### src/rtl/mix_pkg.sv
// Shared definitions for the voice mixing scheduler: sample width, the
// silence code used when no voice contributes, and the scheduler states.
package mix_pkg;

   localparam int          SAMPLE_W = 18;
   localparam logic [17:0] SILENCE  = 18'h20000;

   typedef enum logic [1:0] {
      ST_IDLE = 2'd0,
      ST_SCAN = 2'd1,
      ST_WAIT = 2'd2,
      ST_DONE = 2'd3
   } sched_state_e;

endpackage

### src/rtl/voice_mix_sched.sv
// voice_mix_sched: scans NUM_VOICES voices once per frame and folds every
// enabled voice into a single sample through one shared, externally
// instantiated mixer. The first enabled voice seeds the accumulator directly.
// Each further enabled voice is issued to the mixer, and the scheduler waits
// MIX_LATENCY+1 cycles before taking the result back.
// Optional build macro VOICE_MIX_SCHED_OVERRUN_CNT_EN adds a saturating
// 16-bit overrun counter output (overrun_cnt).
module voice_mix_sched
   import mix_pkg::*;
#(
   parameter int NUM_VOICES  = 8,
   parameter int MIX_LATENCY = 3,
   localparam int IDX_W      = (NUM_VOICES > 1) ? $clog2(NUM_VOICES) : 1,
   localparam int WCNT_W     = (MIX_LATENCY > 0) ? $clog2(MIX_LATENCY + 1) : 1
) (
   input  logic                  clk,
   input  logic                  rst,
   input  logic                  sample_tick,
   input  logic [NUM_VOICES-1:0] voice_en,
   output logic [IDX_W-1:0]      voice_sel,
   input  logic [SAMPLE_W-1:0]   voice_sample,
   output logic [SAMPLE_W-1:0]   mix_a,
   output logic [SAMPLE_W-1:0]   mix_b,
   input  logic [SAMPLE_W-1:0]   mix_z,
   output logic [SAMPLE_W-1:0]   out_sample,
   output logic                  out_valid,
   output logic                  busy,
`ifdef VOICE_MIX_SCHED_OVERRUN_CNT_EN
   output logic [15:0]           overrun_cnt,
`endif
   output logic                  overrun
);

   localparam logic [IDX_W-1:0]  LAST_IDX = IDX_W'(NUM_VOICES - 1);
   localparam logic [WCNT_W-1:0] WCNT_INI = WCNT_W'(MIX_LATENCY);

   sched_state_e              state_q, state_d;
   logic [NUM_VOICES-1:0]     en_q, en_d;
   logic [IDX_W-1:0]          idx_q, idx_d;
   logic                      have_acc_q, have_acc_d;
   logic [SAMPLE_W-1:0]       acc_q, acc_d;
   logic [WCNT_W-1:0]         wcnt_q, wcnt_d;
   logic [SAMPLE_W-1:0]       mix_a_q, mix_a_d;
   logic [SAMPLE_W-1:0]       mix_b_q, mix_b_d;
   logic [SAMPLE_W-1:0]       out_sample_q, out_sample_d;
   logic                      out_valid_q, out_valid_d;
   logic                      overrun_q, overrun_d;
   logic                      last_voice;

   assign last_voice = (idx_q == LAST_IDX);

   // State and datapath registers; reset aborts any frame in flight.
   always_ff @(posedge clk) begin
      if (rst) begin
         state_q      <= ST_IDLE;
         en_q         <= '0;
         idx_q        <= '0;
         have_acc_q   <= 1'b0;
         acc_q        <= '0;
         wcnt_q       <= '0;
         mix_a_q      <= SILENCE;
         mix_b_q      <= SILENCE;
         out_sample_q <= SILENCE;
         out_valid_q  <= 1'b0;
         overrun_q    <= 1'b0;
      end else begin
         state_q      <= state_d;
         en_q         <= en_d;
         idx_q        <= idx_d;
         have_acc_q   <= have_acc_d;
         acc_q        <= acc_d;
         wcnt_q       <= wcnt_d;
         mix_a_q      <= mix_a_d;
         mix_b_q      <= mix_b_d;
         out_sample_q <= out_sample_d;
         out_valid_q  <= out_valid_d;
         overrun_q    <= overrun_d;
      end
   end

   // Next-state logic: scan voices, issue mixer passes, wait, publish.
   always_comb begin
      state_d      = state_q;
      en_d         = en_q;
      idx_d        = idx_q;
      have_acc_d   = have_acc_q;
      acc_d        = acc_q;
      wcnt_d       = wcnt_q;
      mix_a_d      = mix_a_q;
      mix_b_d      = mix_b_q;
      out_sample_d = out_sample_q;
      out_valid_d  = 1'b0;
      // A tick outside IDLE (DONE included) is dropped but flagged.
      overrun_d    = sample_tick && (state_q != ST_IDLE);

      case (state_q)
         ST_IDLE: begin
            if (sample_tick) begin
               en_d       = voice_en;
               idx_d      = '0;
               have_acc_d = 1'b0;
               state_d    = ST_SCAN;
            end
         end

         ST_SCAN: begin
            if (en_q[idx_q] && have_acc_q) begin
               // Operands stay frozen until the result is captured.
               mix_a_d = acc_q;
               mix_b_d = voice_sample;
               wcnt_d  = WCNT_INI;
               state_d = ST_WAIT;
            end else begin
               if (en_q[idx_q]) begin
                  acc_d      = voice_sample;
                  have_acc_d = 1'b1;
               end
               if (last_voice) begin
                  state_d = ST_DONE;
               end else begin
                  idx_d = idx_q + 1'b1;
               end
            end
         end

         ST_WAIT: begin
            if (wcnt_q == '0) begin
               acc_d = mix_z;
               if (last_voice) begin
                  state_d = ST_DONE;
               end else begin
                  idx_d   = idx_q + 1'b1;
                  state_d = ST_SCAN;
               end
            end else begin
               wcnt_d = wcnt_q - 1'b1;
            end
         end

         ST_DONE: begin
            out_sample_d = have_acc_q ? acc_q : SILENCE;
            out_valid_d  = 1'b1;
            state_d      = ST_IDLE;
         end

         default: state_d = ST_IDLE;
      endcase
   end

`ifdef VOICE_MIX_SCHED_OVERRUN_CNT_EN
   logic [15:0] ovr_cnt_q, ovr_cnt_d;

   // Saturating count of overrun pulses; cleared only by reset.
   always_comb begin
      ovr_cnt_d = ovr_cnt_q;
      if (overrun_q && (ovr_cnt_q != 16'hFFFF)) begin
         ovr_cnt_d = ovr_cnt_q + 16'd1;
      end
   end

   // Overrun counter register.
   always_ff @(posedge clk) begin
      if (rst) begin
         ovr_cnt_q <= '0;
      end else begin
         ovr_cnt_q <= ovr_cnt_d;
      end
   end

   assign overrun_cnt = ovr_cnt_q;
`endif

   assign voice_sel  = idx_q;
   assign mix_a      = mix_a_q;
   assign mix_b      = mix_b_q;
   assign out_sample = out_sample_q;
   assign out_valid  = out_valid_q;
   assign overrun    = overrun_q;
   assign busy       = (state_q != ST_IDLE);

endmodule
### config.mk
export PLATFORM = asap7
export DESIGN_NAME = voice_mix_sched
export DESIGN_NICKNAME = d
export VERILOG_FILES = /design/src/rtl/mix_pkg.sv /design/src/rtl/voice_mix_sched.sv
export SDC_FILE = /design/constraint.sdc
export NUM_CORES = 1
export LEC_CHECK = 0
export ABC_AREA = 1
export BUFFER_PORTS_ARGS = -buffer_cell BUFx2_ASAP7_75t_R
export CORE_MARGIN = 2.5
export CORE_UTILIZATION = 60
export CORNER = BC
export DETAILED_ROUTE_END_ITERATION = 12
export PLACE_DENSITY = 0.85
export SLEW_MARGIN = 20
export SYNTH_ARGS = -nofsm -noshare
export SYNTH_HDL_FRONTEND = slang
export SYNTH_SLANG_ARGS = --single-unit
export TNS_END_PERCENT = 30
### constraint.sdc
# times in ps, capacitances in fF
create_clock -name clk -period 460 [get_ports clk]
set_input_delay 23 -clock clk [delete_from_list [all_inputs] [get_ports clk]]
set_output_delay 23 -clock clk [all_outputs]
set_load 1 [all_outputs]
==> impl_metrics.env, run 1 <==
export IMPL_synthSimpleGateAreaFrac_pct=17.66
export IMPL_synth_compound_area_share_pct=29.09
export IMPL_hold_path_class="in2reg"
export IMPL_grt_pass1_wl_um=2109
export IMPL_synth_xor_area_share_pct=0
export IMPL_synth_seq_cells=90
export IMPL_cp_slowest_stage_delay_ps=89
export IMPL_first_global_vias=4308
export IMPL_fin_crit_sh_pct=69.25
export IMPL_critPathRequiredTime_ps=505
export IMPL_cp_arrival_ps=363
export IMPL_worst_pin_slew_ps=183.5
export IMPL_setup_viol=0
export IMPL_cts_made_buffers=9
export IMPL_peakVddDrop_mv=3.186
export IMPL_internal_power_mw=0.4218
export IMPL_routabilityCongestion=0.5332
export IMPL_viasPerCell=6.268
export IMPL_grt_use_total_pct=6.788
export IMPL_r2r_slack_ps=141
export IMPL_synthCells=520
export IMPL_synthTopCellsByCount="INVx1 (112), DFFHQNx1 (90), AOI21x1 (52)"
export IMPL_drtAntennaViolNets=0
export IMPL_slew_viol_final=0
export IMPL_synth_top_area_share_pct=40.60
export IMPL_io_pin_count=107
export IMPL_htree_levels=3
export IMPL_crit_chain="NOR2x1 > OAI21x1 > AOI21x1 > OAI21x1 > NOR2x2 > INVx1 > BUFx3 > AOI21x1"
export IMPL_cts_tree="built"
export IMPL_crit_fanout=54
export IMPL_fp_row_count=37
export IMPL_drive_above_1_share_pct=34.92
export IMPL_nets=695
export IMPL_cap_violations=0
export IMPL_synth_seq_area_share_pct=40.60
export IMPL_synth_cell_area_sq_um=64.65
export IMPL_diodes=0
export IMPL_power_frac_seq_pct=52.7
export IMPL_clock_fmax_mhz=3139
export IMPL_synthToLayoutAreaGrowth_pct=19.15
export IMPL_min_period_ps=318.6
export IMPL_ys_types=26
export IMPL_grt_max_degree=55
export IMPL_coreArea_sq_um=103.0
export IMPL_cts_repair_resized=0
export IMPL_drc=0
export IMPL_avgSynthCellArea_sq_um=0.1243
export IMPL_finalWorstSetupSlack_ps=141.4
export IMPL_die_area_sq_um=236.5
export IMPL_rsz0062_at_grt="no"
export IMPL_path_class="reg2reg"
export IMPL_hold_viol_final=0
export IMPL_status="finished, final reports clean"
export IMPL_worst_path_max_delay_cell="DFFHQNx1"
export IMPL_clk_latency_ps=50
export IMPL_dr_pass1_iters=4
export IMPL_pre_cts_ws_ps=144.3
export IMPL_clk_path_buf_depth=2
export IMPL_swShare_pct=28.98
export IMPL_clockRootBuffer="BUFx2"
export IMPL_synth_async_sr_flop_share_pct=0
export IMPL_synth_fa_ha_area_share_pct=0
export IMPL_synth_warnings=1
export IMPL_clk_pin_slew_ps=36
export IMPL_hpwl_um=1015
export IMPL_power_density_mw_per_mm2=7712
export IMPL_combPwrFrac_pct=15.9
export IMPL_wirelength_um=1315
export IMPL_p_clk_share_pct=31.5
export IMPL_floorplan_initialDensity_pct=62.74
export IMPL_wl_per_cell_um=1.809
export IMPL_slew_headroom_pct=42.65
export IMPL_p_leak_nw=47.20
export IMPL_drt_iter0_markers=104
export IMPL_end_kind="flop"
export IMPL_fin_skew_ps=4.549
export IMPL_yosysMostFrequentCell="INVx1"
export IMPL_yosys_area_top_type="DFFHQNx1"
export IMPL_clock_sinks=90
export IMPL_fin_tns_setup_ps=0
export IMPL_gr_total_overflow=0
export IMPL_power_switching_mw=0.1721
export IMPL_start_kind="flop"
export IMPL_die_y_um=15.38
export IMPL_ys_flop_type="DFFHQNx1"
export IMPL_num_vias=4557
export IMPL_netlist_top_cells_area="DFFHQNx1 (41%), AOI21x1 (9.4%), INVx1 (7.6%)"
export IMPL_die_x_um=15.38
export IMPL_syn_nets=567
export IMPL_synth_comb_area_leader="compound AO/OA/AOI/OAI gates"
export IMPL_numPortBuffers=106
-- logic make-up (layout without fill, tap and decap cells) --
logic type             after synthesis  in the layout
flip-flops                          90             90
AND/OR/NAND/NOR                    108            108
AO/OA/AOI/OAI                      175            175
buffers and inverters              147            280
-- worst paths after layout --
check,from,to,cells after the start
worst max register to register,voice_sel[0],wcnt_q[1],8
worst min register to register,acc_q[17],mix_a[17],1
worst max-delay path,voice_sel[0],wcnt_q[1],8
worst min-delay path,mix_z[10],acc_q[10],4
-- critical path: cells and delay by family, from the launching register on --
kind	cells	cell delay, ps
and+or+nand+nor	2	90
DFF	1	89
AOI/OAI and AO/OA	4	64
buffers and inverters	2	58
-- sequential cells by signal, summed over array words and instances, names as in the netlist --
name,cells
mix_a,18
voice_sel,3
have_acc_q,1
state_q,2
acc_q,18
mix_b,18
overrun,1
en_q,8
out_sample,18
out_valid,1
wcnt_q,2
-- power groups by stage --
stage	clock network [mW]	registers (mW)	logic [mW]
floorplan	0	0.322	0.0769
global placement	0	0.324	0.0862
detailed placement	0	0.324	0.0873
CTS	0.189	0.313	0.0943
global route	0.197	0.313	0.0988
finish	0.187	0.313	0.0944
-- layout by cell type, fill, tap and decap left out, types with 4 or more instances in the layout --
master | Yosys | routed
AND2x2 | 22 | 22
AO21x1 | 40 | 40
AO32x1 | 17 | 17
AOI21x1 | 52 | 52
BUFx2 | 24 | 152
BUFx3 | 3 | 4
DFFHQNx1 | 90 | 90
INVx1 | 112 | 112
NAND2x1 | 5 | 5
NAND3x1 | 22 | 22
NOR2x1 | 50 | 50
NOR2x2 | 4 | 4
OA21x2 | 32 | 32
OAI21x1 | 32 | 32
-- per-stage QoR --
step	instance area, sq um	hold WS [ps]	util, %	cells	total power [mW]
after floorplan	64.65	23.01	-	520	0.3987
after global placement	72.08	35.78	69.96	673	0.4103
after detailed placement	72.32	36.15	70.19	674	0.4116
after CTS	77.03	2.474	74.76	727	0.5960
after global routing	77.03	1.801	74.76	727	0.6097
final	77.03	4.155	74.76	727	0.5940
-- routing by layer --
layer	track usage, %	wire, um
M2	14.82	517
M6	0	0
M7	0	0
M4	4.598	192
M3	11.72	538
M5	2.392	67
-- area by class of cell --
cell class / instances / area [sq um]
clock inverters: 4 / 0.6853
repair buffers: 148 / 11.01
flip-flops and latches: 90 / 26.24
well taps: 74 / 2.158
inverters: 116 / 5.380
fillers: 482 / 26.01
clock buffers: 12 / 1.327
multi-input cells: 283 / 30.22
-- what timing repair did --
action                    4_1_cts  5_1_grt
hold buffers                   37        0
hold endpoints to repair       27        0
setup buffers                   0        0
Power figures use the tool's default switching activity.
==> run 2: changes to the inputs <==
--- a/config.mk
+++ b/config.mk
@@ -8,10 +8,10 @@
 export ABC_AREA = 1
 export BUFFER_PORTS_ARGS = -buffer_cell BUFx2_ASAP7_75t_R
 export CORE_MARGIN = 2.5
-export CORE_UTILIZATION = 60
+export CORE_UTILIZATION = 50
 export CORNER = BC
 export DETAILED_ROUTE_END_ITERATION = 12
-export PLACE_DENSITY = 0.85
+export PLACE_DENSITY = 0.76
 export SLEW_MARGIN = 20
 export SYNTH_ARGS = -nofsm -noshare
 export SYNTH_HDL_FRONTEND = slang
==> constraint.sdc (replaced) <==
# times in ps, capacitances in fF
create_clock -name clk -period 270 [get_ports clk]
set_input_delay 13.5 -clock clk [delete_from_list [all_inputs] [get_ports clk]]
set_output_delay 13.5 -clock clk [all_outputs]
set_load 1 [all_outputs]
==> run 2 against run 1 <==
Non-clock buffer count up 53; utilization down 9.1 points; highest routed layer unchanged; critical endpoint is now mix_a[13]; clock power up 110%; worst hold slack better by 1.4 ps.
==> impl_metrics.env, run 2 (same netlist as run 1, synthesis figures left out) <==
export IMPL_wl_m4_um=172
export IMPL_grt_max_degree=41
export IMPL_fin_skew_ps=3.248
export IMPL_clk_latency_ps=50
export IMPL_first_global_vias=4625
export IMPL_fin_tns_setup_ps=0
export IMPL_cts_made_buffers=9
export IMPL_peakVddDrop_mv=9.351
export IMPL_floorplan_initialDensity_pct=51.74
export IMPL_drtAntennaViolNets=0
export IMPL_numPortBuffers=106
export IMPL_dr_wl_m3_um=642
export IMPL_clk_path_buf_depth=2
export IMPL_min_from="sample_tick"
export IMPL_critPathRequiredTime_ps=319
export IMPL_power_mw=1.111
export IMPL_die_x_um=16.37
export IMPL_io_pin_count=107
export IMPL_gr_total_overflow=0
export IMPL_coreArea_sq_um=124.9
export IMPL_clock_sinks=90
export IMPL_p_leak_nw=50.41
export IMPL_end_kind="flop"
export IMPL_m2Wirelength_um=561
export IMPL_htree_levels=3
export IMPL_drc=0
export IMPL_clk_pin_slew_ps=22
export IMPL_drive_above_1_share_pct=39.80
export IMPL_wirelength_um=1460
export IMPL_die_area_sq_um=268.0
export IMPL_hold_path_class="in2reg"
export IMPL_clockRootBuffer="BUFx4"
export IMPL_routabilityCongestion=0.5418
export IMPL_cp_arrival_ps=295
export IMPL_status="finished, final reports clean"
export IMPL_min_period_ps=245.9
export IMPL_num_vias=4924
export IMPL_power_density_mw_per_mm2=13550
export IMPL_slew_viol_final=0
export IMPL_cts_tree="built"
export IMPL_fin_crit_sh_pct=91.06
export IMPL_path_class="reg2reg"
export IMPL_die_y_um=16.37
export IMPL_layout_commonest_cell="BUFx2"
export IMPL_setup_viol=0
export IMPL_grt_pass1_wl_um=2310
export IMPL_slew_headroom_pct=65.91
export IMPL_clock_fmax_mhz=4067
export IMPL_diodes=0
export IMPL_fp_row_count=41
export IMPL_grt_use_total_pct=6.659
export IMPL_startpoint="voice_sel[0]"
export IMPL_dr_pass1_iters=3
export IMPL_worst_pin_slew_ps=109.1
export IMPL_wl_per_cell_um=1.853
export IMPL_hold_viol_final=0
export IMPL_layout_common_cells="BUFx2 (190), INVx1 (112), DFFHQNx1 (90), AOI21x1 (52), NOR2x1 (50)"
export IMPL_nets=748
export IMPL_drt_iter0_markers=128
export IMPL_crit_fanout=34
export IMPL_rsz0062_at_grt="no"
export IMPL_hpwl_um=1079
export IMPL_synthToLayoutAreaGrowth_pct=26.88
export IMPL_timing_rr_start="voice_sel[0]"
export IMPL_start_kind="flop"
export IMPL_cts_repair_resized=0
export IMPL_cap_violations=0
export IMPL_fillCellCount=620
export IMPL_viasPerCell=6.249
run 2: worst paths after layout:
kind / to / slack [ps] / depth (start not counted)
setup / recovery: mix_a[13] / 24 / 10
hold / removal: state_q[0] / 6 / 4
setup reg to reg: mix_a[13] / 24 / 10
hold reg to reg: mix_a[17] / 36 / 1
run 2: power breakdown:
group	internal (mW)	total [mW]	switching, mW
clock	0.197	0.400	0.204
sequential	0.519	0.528	0.00954
combinational	0.0830	0.183	0.0994
run 2: what timing repair did:
action,4_1_cts,5_1_grt
hold buffers,84,0
setup buffers,0,0
endpoints found under the hold margin,50,0
run 2: final cells by class:
type	count	area, sq um	area share, %
sequential	90	26.24	31.99
inverter	116	5.380	6.559
multi-input combinational	283	30.22	36.85
clock inverter	5	1.006	1.226
tap	82	2.391	2.915
clock buffer	11	1.793	2.186
timing repair buffer	201	14.99	18.27
run 2: critical path, stage by stage (launching register included):
cell      delay [ps]
DFFHQNx1          37
BUFx3             27
INVx11            12
NOR2x2             8
OAI21x1           11
AOI21x1           14
OAI21x1           25
NOR2x2            14
BUFx3             34
AND2x2            31
OA21x2            16
run 2: routing by layer:
metal / GRT usage [%] / share of wire, % / vias to the layer above
M1: - / - / 2015
M2: 14.06 / 38 / 2568
M3: 12.25 / 44 / 278
M4: 3.676 / 12 / 63
M5: 2.823 / 5.8 / 0
M6: 0 / 0 / 0
M7: 0 / 0 / -
run 2: metrics by stage:
stage	area, sq um	worst slack (ps)	instances	utilization [%]	hold slack, ps
after floorplan	64.65	52.24	520	-	13.51
after global placement	73.10	32.77	688	58.51	28.62
after detailed placement	73.10	29.30	688	58.51	28.75
after CTS	82.03	30.79	788	65.66	3.821
after global routing	82.03	20.60	788	65.66	3.620
final	82.03	24.15	788	65.66	5.558
==> run 3: changes to the inputs <==
==> constraint.sdc (replaced) <==
# times in ps, capacitances in fF
create_clock -name clk -period 270 [get_ports clk]
set_input_delay 54 -clock clk [delete_from_list [all_inputs] [get_ports clk]]
set_output_delay 54 -clock clk [all_outputs]
set_load 1 [all_outputs]
==> run 3 against run 2 <==
Global-route usage fell by 0.56 points; final cell count down 11%; die area did not move; non-clock buffer count down 84; clock power hardly changed; first-iteration DRC count fell by 17%; clock skew shrank 0.30 ps; worst setup slack gained 4.6 ps; register-to-register slack better by 5 ps; via count fell by 10%; sequential share of layout area increased by 2.6 points; critical path depth decreased by 1; critical endpoint is now mix_a[15].
==> impl_metrics.env, run 3 (same netlist as run 1, synthesis figures left out) <==
export IMPL_num_vias=4427
export IMPL_crit_fanout=34
export IMPL_clk_path_buf_depth=2
export IMPL_instances_no_fill=704
export IMPL_clk_pin_slew_ps=22
export IMPL_diodes=0
export IMPL_worst_path_max_delay_cell="DFFHQNx1"
export IMPL_die_y_um=16.37
export IMPL_grt_max_degree=41
export IMPL_final_cell_area_sq_um=75.90
export IMPL_grt_pass1_wl_um=2106
export IMPL_io_pin_count=107
export IMPL_wl_per_cell_um=1.881
export IMPL_critPathRequiredTime_ps=319
export IMPL_power_mw=1.079
export IMPL_clock_sinks=90
export IMPL_floorplan_initialDensity_pct=51.74
export IMPL_placed_cells=688
export IMPL_dpl_cell_area_sq_um=73.10
export IMPL_p_leak_nw=46.69
export IMPL_numPortBuffers=106
export IMPL_fin_skew_ps=2.950
export IMPL_nets=664
export IMPL_cts_made_buffers=9
export IMPL_rsz0062_at_grt="no"
export IMPL_slew_headroom_pct=67.14
export IMPL_setup_viol=0
export IMPL_hold_path_class="in2reg"
export IMPL_dr_pass1_iters=4
export IMPL_layout_commonest_cell="INVx1"
export IMPL_cap_violations=0
export IMPL_status="finished, final reports clean"
export IMPL_slew_viol_final=0
export IMPL_routabilityCongestion=0.5418
export IMPL_drt_iter0_markers=106
export IMPL_first_global_vias=4207
export IMPL_hold_viol_final=0
export IMPL_fin_tns_setup_ps=0
export IMPL_viasPerCell=6.288
export IMPL_wirelength_um=1324
export IMPL_cp_arrival_ps=290
export IMPL_htree_levels=3
export IMPL_hpwl_um=1079
export IMPL_fin_crit_sh_pct=89.36
export IMPL_fp_row_count=41
export IMPL_cts_setup_buffers=0
export IMPL_grt_use_total_pct=6.101
export IMPL_worst_pin_slew_ps=105.1
export IMPL_peakVddDrop_mv=9.219
export IMPL_layout_common_cells="INVx1 (112), BUFx2 (106), DFFHQNx1 (90), AOI21x1 (52), NOR2x1 (50)"
export IMPL_drive_above_1_share_pct=31.67
export IMPL_coreArea_sq_um=124.9
export IMPL_path_class="reg2reg"
export IMPL_drc=0
export IMPL_crit_chain="BUFx3 > NOR2x1 > OAI21x1 > AOI21x1 > OAI21x1 > NOR2x2 > BUFx3 > AND2x2 > OA21x2"
export IMPL_cp_slowest_stage_delay_ps=38
export IMPL_fin_util_pct=60.75
export IMPL_power_density_mw_per_mm2=14220
export IMPL_critPathTopFamily="compound AO/OA/AOI/OAI gates"
export IMPL_drtAntennaViolNets=0
export IMPL_cts_repair_resized=0
export IMPL_synthToLayoutAreaGrowth_pct=17.41
export IMPL_cts_tree="built"
export IMPL_clk_latency_ps=49
export IMPL_min_period_ps=241.3
export IMPL_start_kind="flop"
export IMPL_crit_buf_inv=2
export IMPL_end_kind="flop"
export IMPL_clockRootBuffer="BUFx4"
export IMPL_holdBufCountCts=0
export IMPL_gr_total_overflow=0
export IMPL_clock_fmax_mhz=4145
export IMPL_die_area_sq_um=268.0
export IMPL_die_x_um=16.37
run 3: changes by cell type in the layout (fill, tap and decap cells not counted), sizes merged:
cell / delta
BUF: -84
run 3: path summary, 6_finish.rpt:
check | startpoint | end | slack (ps) | depth (start not counted)
max | voice_sel[0] | mix_a[15] | 29 | 9
min | sample_tick | overrun | 16 | 2
max reg2reg | voice_sel[0] | mix_a[15] | 29 | 9
min reg2reg | acc_q[17] | mix_a[17] | 36 | 1
run 3: per-stage QoR:
stage / setup WS [ps] / hold slack [ps]
floorplan: 52.24 / 34.00
global placement: 32.77 / 35.08
detailed placement: 29.30 / 35.41
CTS: 30.79 / 13.61
global route: 20.25 / 13.34
finish: 28.73 / 15.74
run 3: power breakdown:
part           leakage, nW  switching [mW]  total [mW]  internal (mW)
Sequential            14.7         0.00952       0.528          0.519
Combinational         29.9          0.0909       0.152         0.0615
Clock                 2.07           0.202       0.399          0.197
run 3: area by class of cell:
type	count	area, sq um
clock buffer	11	1.793
clock inverter	5	1.006
fill	675	49.03
inverter	116	5.380
multi-input combinational	283	30.22
sequential	90	26.24
tap	82	2.391
timing repair buffer	117	8.865
run 3: routing by layer:
layer / GRT usage (%) / vias up / share of wire [%] / wire length, um
M6: 0 / 0 / 0 / 0
M4: 4.485 / 62 / 15 / 201
M1: - / 1847 / - / -
M7: 0 / - / 0 / 0
M3: 10.27 / 248 / 40 / 528
M5: 3.080 / 0 / 6.9 / 92
M2: 12.56 / 2270 / 38 / 501
